--- src/rtl/event_sched_pkg.sv ---
// Shared types and helpers for the event round-robin task arbiter.
// Holds the FSM state enum and the wrap-around index helper.
package event_sched_pkg;

  localparam int STATE_W    = 2;
  localparam int DROP_CNT_W = 8;

  typedef enum logic [STATE_W-1:0] {
    IDLE = 2'd0,
    RUN  = 2'd1,
    GAP  = 2'd2
  } state_t;

  function automatic int next_idx(input int idx, input int n);
    return (idx + 1 >= n) ? 0 : idx + 1;
  endfunction

endpackage

--- src/rtl/rr_pick.sv ---
// Combinational round-robin picker: first set request after last_id.
// Search wraps modulo N_EVENTS; found is low when req is all zero.
module rr_pick
  import event_sched_pkg::*;
#(
  parameter int N_EVENTS = 3,
  parameter int ID_W     = $clog2(N_EVENTS)
) (
  input  logic [N_EVENTS-1:0] req,
  input  logic [ID_W-1:0]     last_id,
  output logic                found,
  output logic [ID_W-1:0]     pick_id
);

  int idx;

  // scan every source once, starting just past the last winner
  always_comb begin
    found   = 1'b0;
    pick_id = '0;
    idx     = int'(last_id);
    for (int k = 0; k < N_EVENTS; k++) begin
      idx = next_idx(idx, N_EVENTS);
      if (!found && req[idx]) begin
        found   = 1'b1;
        pick_id = ID_W'(idx);
      end
    end
  end

endmodule

--- src/rtl/event_rr_task_arbiter.sv ---
// Latches event rising edges and runs one task at a time, round-robin.
// Optional macro EVENT_DROP_CNT_EN adds a saturating drop_count output.
module event_rr_task_arbiter
  import event_sched_pkg::*;
#(
  parameter int N_EVENTS    = 3,
  parameter int TASK_CYCLES = 4,
  parameter int ID_W        = $clog2(N_EVENTS)
) (
  input  logic                  clk,
  input  logic                  rst,
  input  logic [N_EVENTS-1:0]   event_in,
  output logic [N_EVENTS-1:0]   task_active,
  output logic                  busy,
  output logic [ID_W-1:0]       grant_id,
  output logic [N_EVENTS-1:0]   pending,
  output logic                  drop_pulse
`ifdef EVENT_DROP_CNT_EN
  ,
  output logic [DROP_CNT_W-1:0] drop_count
`endif
);

  localparam int CNT_W =
    (TASK_CYCLES > 1) ? $clog2(TASK_CYCLES) : 1;
  localparam logic [CNT_W-1:0] CNT_LOAD =
    CNT_W'(TASK_CYCLES - 1);

  state_t               state, state_n;
  logic [CNT_W-1:0]     cnt, cnt_n;
  logic [ID_W-1:0]      last_id, last_n;
  logic [ID_W-1:0]      grant_n;
  logic [N_EVENTS-1:0]  event_q;
  logic [N_EVENTS-1:0]  rise;
  logic [N_EVENTS-1:0]  clr;
  logic [N_EVENTS-1:0]  pend_n;
  logic [N_EVENTS-1:0]  active_n;
  logic                 busy_n;
  logic                 drop_n;
  logic                 found;
  logic [ID_W-1:0]      pick_id;

  rr_pick #(
    .N_EVENTS (N_EVENTS),
    .ID_W     (ID_W)
  ) u_pick (
    .req     (pending),
    .last_id (last_id),
    .found   (found),
    .pick_id (pick_id)
  );

  // next-state, grant and pending update; a new rise beats a grant clear
  always_comb begin
    state_n  = state;
    cnt_n    = cnt;
    last_n   = last_id;
    grant_n  = grant_id;
    active_n = task_active;
    busy_n   = busy;
    clr      = '0;
    rise     = event_in & ~event_q;
    unique case (state)
      IDLE: begin
        if (found) begin
          grant_n  = pick_id;
          last_n   = pick_id;
          clr      = N_EVENTS'(1) << pick_id;
          active_n = N_EVENTS'(1) << pick_id;
          busy_n   = 1'b1;
          cnt_n    = CNT_LOAD;
          state_n  = RUN;
        end
      end
      RUN: begin
        if (cnt == '0) begin
          active_n = '0;
          state_n  = GAP;
        end else begin
          cnt_n = cnt - CNT_W'(1);
        end
      end
      GAP: begin
        busy_n  = 1'b0;
        state_n = IDLE;
      end
      default: begin
        active_n = '0;
        busy_n   = 1'b0;
        state_n  = IDLE;
      end
    endcase
    pend_n = (pending & ~clr) | rise;
    drop_n = |(rise & pending & ~clr);
  end

  // state and output registers; reset aborts any running task
  always_ff @(posedge clk) begin
    if (rst) begin
      state       <= IDLE;
      cnt         <= '0;
      last_id     <= ID_W'(N_EVENTS - 1);
      grant_id    <= '0;
      task_active <= '0;
      busy        <= 1'b0;
      pending     <= '0;
      event_q     <= '0;
      drop_pulse  <= 1'b0;
    end else begin
      state       <= state_n;
      cnt         <= cnt_n;
      last_id     <= last_n;
      grant_id    <= grant_n;
      task_active <= active_n;
      busy        <= busy_n;
      pending     <= pend_n;
      event_q     <= event_in;
      drop_pulse  <= drop_n;
    end
  end

`ifdef EVENT_DROP_CNT_EN
  // saturating count of lost requests
  always_ff @(posedge clk) begin
    if (rst) begin
      drop_count <= '0;
    end else if (drop_n && drop_count != '1) begin
      drop_count <= drop_count + DROP_CNT_W'(1);
    end
  end
`endif

endmodule

--- config.mk ---
export PLATFORM = asap7
export DESIGN_NAME = event_rr_task_arbiter
export DESIGN_NICKNAME = d
export VERILOG_FILES = /design/src/rtl/event_sched_pkg.sv /design/src/rtl/rr_pick.sv /design/src/rtl/event_rr_task_arbiter.sv
export SDC_FILE = /design/constraint.sdc
export NUM_CORES = 1
export LEC_CHECK = 0
export ABC_AREA = 1
export BUFFER_PORTS_ARGS = -buffer_cell BUFx2_ASAP7_75t_R
export CAP_MARGIN = 25
export CORE_UTILIZATION = 51
export CORNER = BC
export CTS_CLUSTER_DIAMETER = 8
export DETAILED_ROUTE_END_ITERATION = 8
export PLACE_DENSITY_LB_ADDON = 0.05
export SYNTH_ARGS = -nofsm -noshare
export SYNTH_HDL_FRONTEND = slang
export SYNTH_SLANG_ARGS = --single-unit
--- constraint.sdc ---
# times in ps, capacitances in fF
create_clock -name clk -period 178 [get_ports clk]
set_input_delay 26.7 -clock clk [delete_from_list [all_inputs] [get_ports clk]]
set_output_delay 26.7 -clock clk [all_outputs]
set_load 2 [all_outputs]
--- asap7_excerpts/config.mk ---
# Some lines of asap7/config.mk
# The design's config.mk overrides what is set with ?=.
export DONT_USE_CELLS          = *x1p*_ASAP7* *xp*_ASAP7*
export DONT_USE_CELLS          += SDF* ICG*
export PLACE_DENSITY ?= 0.60
export MIN_ROUTING_LAYER       ?= M2
export MIN_CLK_ROUTING_LAYER   ?= M4
export MAX_ROUTING_LAYER       ?= M7
--- asap7_excerpts/tech.lef ---
# Some lines of asap7/lef/asap7_tech_1x_201209.lef
LAYER M2
  TYPE ROUTING ;
  DIRECTION HORIZONTAL ;
  WIDTH 0.018 ;
  PITCH 0.045 0.036 ;
END M2
LAYER M3
  TYPE ROUTING ;
  DIRECTION VERTICAL ;
  PITCH 0.036 ;
  WIDTH 0.018 ;
END M3
LAYER M4
  TYPE ROUTING ;
  DIRECTION HORIZONTAL ;
  PITCH 0.048 ;
  WIDTH 0.024 ;
END M4
LAYER M5
  TYPE ROUTING ;
  DIRECTION VERTICAL ;
  PITCH 0.048 ;
  WIDTH 0.024 ;
END M5
LAYER M6
  TYPE ROUTING ;
  DIRECTION HORIZONTAL ;
  PITCH 0.064 ;
  WIDTH 0.032 ;
END M6
LAYER M7
  TYPE ROUTING ;
  DIRECTION VERTICAL ;
  PITCH 0.064 ;
  WIDTH 0.032 ;
  TYPE ROUTING ;
  DIRECTION VERTICAL ;
END M7
# Some lines of asap7/lef/asap7sc7p5t_28_R_1x_220121a.lef
SITE asap7sc7p5t
  CLASS CORE ;
  SIZE 0.054 BY 0.270 ;
END asap7sc7p5t
--- asap7_excerpts/setRC.tcl ---
# Some lines of asap7/setRC.tcl
# Resistance in kohm and capacitance in fF, per um of wire. Final timing uses extracted values instead.
set_layer_rc -layer M2 -resistance 4.62311E-02 -capacitance 1.84542E-01
set_layer_rc -layer M3 -resistance 3.63251E-02 -capacitance 1.53955E-01
set_layer_rc -layer M4 -resistance 2.03083E-02 -capacitance 1.89434E-01
set_layer_rc -layer M5 -resistance 1.93005E-02 -capacitance 1.71593E-01
set_layer_rc -layer M6 -resistance 1.18619E-02 -capacitance 1.76146E-01
set_layer_rc -layer M7 -resistance 1.25311E-02 -capacitance 1.47030E-01
set_wire_rc -signal -resistance 3.23151E-02 -capacitance 1.73323E-01
set_wire_rc -clock -resistance 5.13971E-02 -capacitance 1.44549E-01
--- asap7_excerpts/cells.lib ---
/* Excerpt of the cell library that the flow read, with its values unchanged. It holds, for a
   selection of cell families, the type with the most total area after synthesis of the first run.
   Some cells of the worst setup path after synthesis of the first run are included. Delay tables
   are given for some arcs of that path, cut to the rows and columns near its slews and loads. All
   files have the units and conditions of the first. Other cells, attributes and tables are omitted.
   */
/* asap7/lib/NLDM/asap7sc7p5t_AO_RVT_FF_nldm_211120.lib.gz */
library (asap7sc7p5t_AO_RVT_FF_nldm_211120) {
  delay_model : table_lookup;
  capacitive_load_unit (1,ff);
  leakage_power_unit : "1pW";
  time_unit : "1ps";
  voltage_unit : "1V";
  nom_temperature : 0;
  nom_voltage : 0.77;
  operating_conditions (PVT_0P77V_0C) {
    process : 1;
    temperature : 0;
    voltage : 0.77;
  }
  lu_table_template (delay_template_7x7_x1) {
    variable_1 : input_net_transition;
    variable_2 : total_output_net_capacitance;
  }
  cell (AOI21x1_ASAP7_75t_R) {
    area : 0.11664;
    leakage_power () {
      value : 80.7926;
    }
    pin (Y) {
      direction : output;
      function : "(!A1 * !B) + (!A2 * !B)";
      max_capacitance : 23.04;
      timing () {
        related_pin : "A2";
        timing_sense : negative_unate;
        timing_type : combinational;
        cell_rise (delay_template_7x7_x1) {
          index_1 ("5, 10, 20");
          index_2 ("0.36, 0.72, 1.44, 2.88, 5.76");
          values ( \
            "6.61904, 7.57595, 9.43794, 13.1391, 20.4504", \
            "7.76555, 8.77546, 10.6628, 14.3608, 21.6687", \
            "9.39493, 10.5845, 12.7651, 16.7629, 24.143" \
          );
        }
      }
    }
    pin (A1) {
      direction : input;
      capacitance : 1.23979;
      rise_capacitance : 1.22328;
      fall_capacitance : 1.23979;
    }
    pin (A2) {
      direction : input;
      capacitance : 1.08977;
      rise_capacitance : 1.08884;
      fall_capacitance : 1.08977;
    }
    pin (B) {
      direction : input;
      capacitance : 1.24162;
      rise_capacitance : 1.24162;
      fall_capacitance : 1.23913;
    }
  }
}
/* asap7/lib/NLDM/asap7sc7p5t_INVBUF_RVT_FF_nldm_220122.lib.gz */
library (asap7sc7p5t_INVBUF_RVT_FF_nldm_211120) {
  lu_table_template (delay_template_7x7_x1) {
    variable_1 : input_net_transition;
    variable_2 : total_output_net_capacitance;
  }
  cell (BUFx12f_ASAP7_75t_R) {
    area : 0.26244;
    pin (Y) {
      direction : output;
      function : "A";
      max_capacitance : 368.64;
      timing () {
        related_pin : "A";
        timing_sense : positive_unate;
        timing_type : combinational;
        cell_rise (delay_template_7x7_x1) {
          index_1 ("20, 40, 80");
          index_2 ("11.52, 23.04");
          values ( \
            "17.655, 20.8807", \
            "21.0962, 24.3763", \
            "25.5927, 28.9187" \
          );
        }
      }
    }
    pin (A) {
      direction : input;
      capacitance : 2.60175;
      rise_capacitance : 2.60175;
      fall_capacitance : 2.59691;
    }
  }
  cell (INVx1_ASAP7_75t_R) {
    area : 0.04374;
    leakage_power () {
      value : 32.6162;
    }
    pin (Y) {
      direction : output;
      function : "!A";
      max_capacitance : 46.08;
    }
    pin (A) {
      direction : input;
      capacitance : 0.683716;
      rise_capacitance : 0.683678;
      fall_capacitance : 0.683716;
    }
  }
  cell (INVx8_ASAP7_75t_R) {
    area : 0.1458;
    pin (Y) {
      direction : output;
      function : "!A";
      max_capacitance : 368.64;
      timing () {
        related_pin : "A";
        timing_sense : negative_unate;
        timing_type : combinational;
        cell_fall (delay_template_7x7_x1) {
          index_1 ("5, 10, 20, 40");
          index_2 ("5.76, 11.52");
          values ( \
            "4.8366, 6.60901", \
            "6.00234, 8.15963", \
            "7.46872, 10.2705", \
            "9.21473, 13.0636" \
          );
        }
      }
    }
    pin (A) {
      direction : input;
      capacitance : 5.12139;
      rise_capacitance : 5.12139;
      fall_capacitance : 5.11801;
    }
  }
}
/* asap7/lib/NLDM/asap7sc7p5t_OA_RVT_FF_nldm_211120.lib.gz */
library (asap7sc7p5t_OA_RVT_FF_nldm_211120) {
  cell (OAI21x1_ASAP7_75t_R) {
    area : 0.11664;
    leakage_power () {
      value : 91.5746;
    }
    pin (Y) {
      direction : output;
      function : "(!A1 * !A2) + (!B)";
      max_capacitance : 46.08;
    }
    pin (A1) {
      direction : input;
      capacitance : 1.23921;
      rise_capacitance : 1.23921;
      fall_capacitance : 1.22492;
    }
    pin (A2) {
      direction : input;
      capacitance : 1.07892;
      rise_capacitance : 1.07761;
      fall_capacitance : 1.07892;
    }
    pin (B) {
      direction : input;
      capacitance : 1.37889;
      rise_capacitance : 1.37827;
      fall_capacitance : 1.37889;
    }
  }
}
/* asap7/lib/NLDM/asap7sc7p5t_SIMPLE_RVT_FF_nldm_211120.lib.gz */
library (asap7sc7p5t_SIMPLE_RVT_FF_nldm_250407) {
  lu_table_template (delay_template_7x7) {
    variable_1 : input_net_transition;
    variable_2 : total_output_net_capacitance;
  }
  cell (NAND2x1_ASAP7_75t_R) {
    area : 0.08748;
    cell_leakage_power : 73.0228;
    leakage_power () {
      value : 73.0228;
    }
    pin (Y) {
      direction : output;
      function : "(!A) + (!B)";
      max_capacitance : 46.08;
      timing () {
        related_pin : "A";
        timing_sense : negative_unate;
        timing_type : combinational;
        cell_rise (delay_template_7x7) {
          index_1 ("5, 10, 20");
          index_2 ("0.72, 1.44, 2.88, 5.76");
          values ( \
            "7.75494, 9.7572, 13.6493, 21.2951", \
            "9.39398, 11.4082, 15.3268, 23.0008", \
            "12.2943, 14.6909, 18.764, 26.4519" \
          );
        }
      }
    }
    pin (A) {
      direction : input;
      capacitance : 1.07898;
      rise_capacitance : 1.07898;
      fall_capacitance : 1.04531;
    }
    pin (B) {
      direction : input;
      capacitance : 1.08055;
      rise_capacitance : 1.07894;
      fall_capacitance : 1.08055;
    }
  }
  cell (NOR2x2_ASAP7_75t_R) {
    area : 0.1458;
    pin (Y) {
      direction : output;
      function : "(!A * !B)";
      max_capacitance : 92.16;
      timing () {
        related_pin : "B";
        timing_sense : negative_unate;
        timing_type : combinational;
        cell_rise (delay_template_7x7) {
          index_1 ("5, 10");
          index_2 ("2.88, 5.76");
          values ( \
            "8.06951, 11.8775", \
            "9.57951, 13.4041" \
          );
        }
      }
    }
    pin (A) {
      direction : input;
      capacitance : 2.10831;
      rise_capacitance : 2.03878;
      fall_capacitance : 2.10831;
    }
    pin (B) {
      direction : input;
      capacitance : 2.22658;
      rise_capacitance : 2.22658;
      fall_capacitance : 2.22236;
    }
  }
  cell (OR2x2_ASAP7_75t_R) {
    area : 0.08748;
    pin (Y) {
      direction : output;
      function : "(A) + (B)";
      max_capacitance : 92.16;
      timing () {
        related_pin : "B";
        timing_sense : positive_unate;
        timing_type : combinational;
        cell_fall (delay_template_7x7) {
          index_1 ("20, 40");
          index_2 ("1.44, 2.88");
          values ( \
            "20.7449, 23.1828", \
            "25.3558, 27.8826" \
          );
        }
      }
    }
    pin (A) {
      direction : input;
      capacitance : 0.574119;
      rise_capacitance : 0.561511;
      fall_capacitance : 0.574119;
    }
    pin (B) {
      direction : input;
      capacitance : 0.572042;
      rise_capacitance : 0.572042;
      fall_capacitance : 0.571471;
    }
  }
}
/* asap7/lib/NLDM/asap7sc7p5t_SEQ_RVT_FF_nldm_220123.lib */
library (asap7sc7p5t_SEQ_RVT_FF_nldm_220123) {
  lu_table_template (delay_template_7x7) {
    variable_1 : input_net_transition;
    variable_2 : total_output_net_capacitance;
  }
  cell (DFFHQNx1_ASAP7_75t_R) {
    area : 0.2916;
    leakage_power () {
      value : 150.698;
    }
    pin (QN) {
      direction : output;
      function : "IQN";
      max_capacitance : 46.08;
      timing () {
        related_pin : "CLK";
        timing_sense : non_unate;
        timing_type : rising_edge;
        cell_rise (delay_template_7x7) {
          index_1 ("5, 10");
          index_2 ("1.44, 2.88, 5.76");
          values ( \
            "37.0862, 42.5329, 51.6495", \
            "38.6193, 44.0722, 53.2093" \
          );
        }
      }
    }
    pin (CLK) {
      direction : input;
      capacitance : 0.52201;
      rise_capacitance : 0.517449;
      fall_capacitance : 0.52201;
    }
    pin (D) {
      direction : input;
      capacitance : 0.62135;
      rise_capacitance : 0.62135;
      fall_capacitance : 0.619256;
    }
    ff (IQN,IQNN) {
      clocked_on : "CLK";
      next_state : "!D";
    }
  }
}
### The excerpt's cells in the synthesized netlist of the first run

Instances and area:

| cell | number | total area (sq um) |
|---|---|---|
| DFFHQNx1 | 18 | 5.249 |
| AOI21x1 | 17 | 1.983 |
| NAND2x1 | 18 | 1.575 |
| OAI21x1 | 8 | 0.933 |
| INVx1 | 19 | 0.831 |
| BUFx12f | 2 | 0.525 |
| NOR2x2 | 2 | 0.292 |
| INVx8 | 1 | 0.146 |
| OR2x2 | 1 | 0.087 |
| types not in the excerpt (15) | 40 | 3.922 |
| total | 126 | 15.542 |

### Slew, load and delay along the worst setup path after synthesis of the first run

OpenSTA, ideal clock, no wires.

| launch | value |
|---|---|
| kind | reg-to-reg |
| clock arrival at the launching flip-flop | 0.0 ps |

Arcs:

| cell | pins | edge in and out | slew at the input (ps) | output load (fF) | arc delay (ps) |
|---|---|---|---|---|---|
| DFFHQNx1 | CLK to QN | rise to rise | 0.0 | 2.60 | 39.9 |
| BUFx12f | A to Y | rise to rise | 24.3 | 13.21 | 18.9 |
| INVx8 | A to Y | rise to fall | 11.8 | 6.67 | 6.6 |
| NOR2x2 | B to Y | fall to rise | 7.6 | 3.25 | 9.3 |
| NAND2x1 | B to Y | rise to fall | 13.3 | 1.73 | 9.3 |
| NAND2x1 | A to Y | fall to rise | 13.0 | 2.84 | 16.3 |
| NOR2x2 | B to Y | rise to fall | 22.7 | 2.17 | 10.6 |
| AOI21x1 | A2 to Y | fall to rise | 12.8 | 5.16 | 20.8 |
| NAND3x1 | A to Y | rise to fall | 35.4 | 3.38 | 17.6 |
| OR2x2 | B to Y | fall to fall | 25.6 | 1.09 | 21.4 |
| AOI21x1 | A2 to Y | fall to rise | 7.8 | 0.62 | 8.0 |

| end of the path | value |
|---|---|
| arrival time | 178.9 ps |
| required time | 164.1 ps |
| setup slack | -14.8 ps |

==> results of run 1 <==
critical path, cell delays in order (launching register included):
cell,delay [ps]
DFFHQNx1,41
BUFx6f,19
INVx8,6
NOR2x2,11
AOI21x1,11
NAND2x2,14
NOR2x2,11
AOI21x1,20
NAND3x1,17
OR2x2,22
AOI21x1,8
cell type report:
cell class                 instances  area share (%)
clock buffer                       4            1.72
tap                               40            5.98
multi-input combinational         78            43.2
inverter                          26            7.11
timing repair buffer              33            15.0
sequential                        18            27.0
through the flow:
| stage | instance area, sq um | hold WS [ps] | total power, W | setup TNS (ps) | cells |
|---|---|---|---|---|---|
| 2_1_floorplan | 15.6 | 28.9 | 0.000648 | -63.4 | 126 |
| 3_3_place_gp | 18.6 | 41.4 | 0.000744 | -96.8 | 192 |
| 3_5_place_dp | 18.6 | 41.5 | 0.000748 | -126 | 192 |
| 4_1_cts | 19.4 | 3.25 | 0.000856 | -123 | 199 |
| 5_1_grt | 19.5 | 1.15 | 0.000886 | -237 | 199 |
| 6_report | 19.5 | 3.25 | 0.000854 | -123 | 199 |
flip-flops by register name, indices dropped and copies added, names as in the netlist:
signal       cells
grant_id         2
task_active      3
last_id          1
event_q          3
busy             1
pending          3
drop_pulse       1
state            2
cnt              2
what timing repair did:
action	in CTS	in global routing
setup endpoints to repair	14	14
pin swaps	14	7
gates resized for setup	2	3
setup buffers	3	0
hold buffers	0	0
kinds of logic after synthesis:
logic type	after synthesis	synth area share (%)
simple gates	46	29.6
buf+inv	30	13.1
compound gates	32	23.5
flops	18	33.8
cells in the final DEF (no fill, tap or decap):
cell	n
INVx2	5
INVx8	1
OAI21x1	8
OA211x2	1
AND3x1	1
OR2x2	1
DFFHQNx1	17
BUFx6f	4
NAND3x1	3
OR4x2	1
OR5x1	1
AND4x1	1
INVx1	18
BUFx2	17
INVx3	1
INVx4	1
AOI211x1	1
DFFHQNx2	1
AOI21x1	17
AO21x1	5
BUFx3	15
NAND2x1	15
NOR2x1	7
NAND2x2	6
NOR2x2	2
AND2x2	8
BUFx4f	1
power by group through the flow:
stage                     Combinational [W]  Clock (W)  Sequential [W]
after floorplan                    0.000395          0        0.000253
after global placement             0.000492          0        0.000253
after detailed placement           0.000495          0        0.000253
after CTS                          0.000524  0.0000850        0.000247
after global routing               0.000547  0.0000902        0.000249
final                              0.000523  0.0000846        0.000247
per-layer routing:
metal / track usage, % / up-vias / wire length [um]
M2: 10.5 / 532 / 88
M3: 13.2 / 30 / 130
M5: 2.57 / 0 / 12
M7: 0 / - / 0
M6: 0 / 0 / 0
M1: - / 458 / -
M4: 1.80 / 13 / 13
how the worst max path moves through the flow:
stage | start | to | slack [ps] | depth (start not counted)
final | last_id[1] | task_active[0] | -14 | 10
after global routing | last_id[1] | task_active[2] | -22 | 11
after CTS | last_id[1] | task_active[0] | -15 | 10
after detailed placement | last_id[1] | task_active[0] | -16 | 10
after global placement | last_id[1] | task_active[0] | -15 | 10
after floorplan | last_id[1] | task_active[0] | -12 | 10
==> qor.txt, run 1 <==
First-pass GRT wire length -> 432 um
Synth top cells by count -> INVx1 (19), DFFHQNx1 (18), NAND2x1 (18)
Hold Crit Start -> event_in[1]
Net Switching -> 0.000363 W
Clk_skew -> 2.36 ps
Ports -> 15
Site Rows -> 20
Area occupied by multi-input gates -> 8.43 sq um
Synthesized flop and latch total -> 18
Synth area leaders -> DFFHQNx1 (34%), AOI21x1 (13%), NAND2x1 (10%)
Reg area -> 5.26 sq um
Reg-to-Reg Start -> last_id[1]
Num CTS Buffers -> 3
Layout Utilization -> 66.2%
Slew @ Worst Pin -> 47.6 ps
CTS sink count -> 18
Sequential Power Share -> 28.9%
Vias -> 1033
Max IR drop VDD -> 0.0180 V
Max-slew violation count -> 0
Syn Nets -> 131
CTS tree -> built
Setup violators final -> 14
Total die area -> 56.6 sq um
R2R Setup Slk -> -14 ps
Pleak -> 12.3 nW
Die Y -> 7.52 um
Hold path depth -> 2
Critical Path Fanout Max -> 7
Post-Syn Instances -> 126
Vias in the first global route -> 1097
Int Pwr -> 0.000491 W
Synth warn -> 1
Cell area after synthesis -> 15.5 sq um
Clk buf depth -> 2
Largest area contributor in the netlist -> DFFHQNx1
Clock network power share -> 9.9%
GPL Wtd Cong -> 0.492
Filler cell count -> 183
Drt pass-1 iters -> 2
P per Cell Area -> 43800 nW/um^2
Crit path launch type -> flop
Detailed Route WL -> 244 um
Most frequent cell after synthesis -> INVx1
Total track usage -> 5.81%
Nets -> 165
Count of final hold-check violations -> 0
Initial Utilization -> 52.8%
Ant diodes -> 0
HP Class -> in -> reg
CP Capture Type -> flop
Setup ws final -> -14.0 ps
RSZ-0062 raised after global routing -> yes
Fraction of layout cells with a size suffix above 1 -> 40.9%
WP data arrival -> 218 ps
Rel. slew slack -> 85.1%
Critical Path RT -> 204 ps
CTS H-tree lvls -> 1
Status -> complete, but fails checks
Failing checks -> negative setup slack
Worst skew pair latency -> 33 ps
Sw frac -> 42.5%
Vias per cell -> 5.19
Clock root buffer -> BUFx2
DRT iter0 DRCs -> 3
Fmax -> 5210 MHz
Synth top area share -> 33.8%
DR WL/cell -> 1.23 um
Pin count of the biggest net entering global routing -> 12
Die Wd -> 7.52 um
R2R cell count -> 10
Post-Place Worst Slack -> -16.4 ps
Critical path class -> reg -> reg
Synth cell types -> 24
Grt total ovfl -> 0
Syn-to-layout area delta -> 25.4%
Gate power share -> 61.2%
Period utilisation layout -> 108%
Seq/Total Area, Yosys -> 33.8%
DRC viols -> 0
IO Port Bufs -> 14
Max cap viols -> 0
Hold Path End -> event_q[1]
Period minus WS final -> 192 ps
Reg-to-reg endpoint -> task_active[0]
Core Area -> 29.5 sq um
Clock-pin slew on the worst setup and hold paths -> 23 ps
Post-synth ARST share -> 0%
ANT nets after route -> 0
Mapped Avg Cell Area -> 0.123 sq um
Synth Flop Type -> DFFHQNx1
Hpwl dp -> 216 um
(Power assumes the default switching activity.)
==> inputs of run 2 (changes only) <==
Settings changed: BUFFER_PORTS_ARGS -buffer_cell BUFx2_ASAP7_75t_R to -buffer_cell BUFx4_ASAP7_75t_R.
==> qor.txt, run 2 (synthesized netlist as in run 1, its figures left out) <==
Status -> complete, but fails checks
Failing checks -> negative setup slack
GPL Wtd Cong -> 0.510 (+3.7%)
Period utilisation layout -> 109% (+1.5 points)
CP Capture Type -> flop
M4 Wirelength -> 16 um (+23%)
Crit path launch type -> flop
Critical Path Fanout Max -> 6 (-1)
Vias in the first global route -> 1070 (-2.5%)
Detailed Route WL -> 254 um (+4.1%)
Vias per cell -> 5.31 (+2.3%)
Die Wd -> 7.52 um (unchanged)
Hpwl dp -> 214 um (-0.88%)
Num CTS Buffers -> 3 (unchanged)
Fmax -> 5140 MHz (-1.3%)
Rel. slew slack -> 87.9% (+2.8 points)
ANT nets after route -> 0 (unchanged)
Total die area -> 56.6 sq um (unchanged)
DRT iter0 DRCs -> 9 (+6)
Wl on M2 -> 94 um (+6.8%)
HP Class -> in -> reg
First-pass GRT wire length -> 447 um (+3.5%)
Setup ws final -> -16.6 ps (-2.60 ps)
Worst skew pair latency -> 33 ps (about the same)
Layout Utilization -> 68.5% (+2.3 points)
Largest registers -> event_q: 3 flops, pending: 3 flops, task_active: 3 flops
Period minus WS final -> 195 ps (+2.60 ps)
Fraction of layout cells with a size suffix above 1 -> 40.0% (-0.88 points)
Clock root buffer -> BUFx2
Die Y -> 7.52 um (unchanged)
Critical Path RT -> 202 ps (-2 ps)
Vias -> 1062 (+2.8%)
Nets -> 166 (+0.61%)
Grt total ovfl -> 0 (unchanged)
Critical path class -> reg -> reg
Max IR drop VDD -> 0.0189 V (+4.9%)
RSZ-0062 raised after global routing -> yes
Total track usage -> 6.05% (+0.24 points)
M3 routed WL -> 133 um (+2.3%)
Most common cell after layout, fill and taps aside -> INVx1
Setup violators final -> 14 (unchanged)
Site Rows -> 20 (unchanged)
Slew @ Worst Pin -> 38.6 ps (-9.01 ps)
Clk buf depth -> 2 (unchanged)
Total power -> 0.000916 W (+7.3%)
CTS H-tree lvls -> 1 (unchanged)
Syn-to-layout area delta -> 29.8%
WP data arrival -> 218 ps (about the same)
CTS sink count -> 18 (unchanged)
Max cap viols -> 0 (unchanged)
Post-Place Worst Slack -> -19.8 ps (-3.46 ps)
Placed inst area -> 19.0 sq um (+2.2%)
Max layer used -> M5
Initial Utilization -> 52.8% (unchanged)
DR WL/cell -> 1.27 um (+3.6%)
Pin count of the biggest net entering global routing -> 13 (+1)
Core Area -> 29.5 sq um (unchanged)
Ports -> 15 (unchanged)
Count of final hold-check violations -> 0 (unchanged)
Ant diodes -> 0 (unchanged)
Drt pass-1 iters -> 2 (unchanged)
Max-slew violation count -> 0 (unchanged)
Final instance area -> 20.2 sq um (+3.5%)
Most frequent cells in the layout -> INVx1 (19), DFFHQNx1 (18), AOI21x1 (17), NAND2x1 (15), BUFx4 (14)
CTS tree -> built
Hold WS -> 8.44 ps (+5.19 ps)
IO Port Bufs -> 14 (unchanged)
Pleak -> 13.0 nW (+5.6%)
P per Cell Area -> 45400 nW/um^2 (+3.6%)
DRC viols -> 0 (unchanged)
Clk_skew -> 2.61 ps (+0.250 ps)
Clock-pin slew on the worst setup and hold paths -> 23 ps (about the same)
## run 2: cell count changes in the layout (fill, tap and decap cells not counted), sizes merged
cell,before,now
BUF,37,38
## run 2: final timing paths
check                                     from             end  slack [ps]  cells after the start
worst max register to register      last_id[1]      drop_pulse         -17                     11
worst min-delay path               event_in[1]      event_q[1]           8                      2
worst max-delay path                last_id[1]      drop_pulse         -17                     11
worst min register to register  task_active[0]  task_active[0]          45                      3
## run 2: layer usage
metal  track usage, %  up-vias
M2               12.0      548
M5               2.35        0
M1                  -      460
M3               12.9       41
M7                  0        -
M6                  0        0
M4               2.16       13
## run 2: area by class of cell
| type | instances | area (sq um) |
|---|---|---|
| tap | 40 | 1.17 |
| fill | 194 | 9.27 |
| clock buffer | 4 | 0.335 |
| inverter | 26 | 1.41 |
| timing repair buffer | 34 | 3.59 |
| sequential | 18 | 5.25 |
| multi-input combinational | 78 | 8.43 |
## run 2: report_power, final
group          switching (W)  total [W]  internal, W
logic               0.000309   0.000584     0.000275
clock network      0.0000486  0.0000850    0.0000364
registers          0.0000225   0.000247     0.000225
## run 2: critical path, stage by stage (launching register included)
cell      delay [ps]
DFFHQNx1          43
BUFx6f            21
INVx8              7
NOR2x2             9
AOI21x1           14
NAND2x2           12
NOR2x2            10
NAND2x1            8
OAI21x1           22
BUFx3             20
OAI21x1            8
AOI21x1            9
## run 2: timing repair
item                       4_1_cts  5_1_grt
setup endpoints to repair       14       14
resized for setup                6        4
hold buffers                     0        0
setup buffers                    3        1
hold endpoints to repair         0        0
pin swaps                       18        3
## run 2: through the flow
step / cells / TNS (ps)
floorplan: 126 / -63.4
global placement: 192 / -151
detailed placement: 192 / -176
CTS: 199 / -147
global route: 200 / -281
finish: 200 / -156
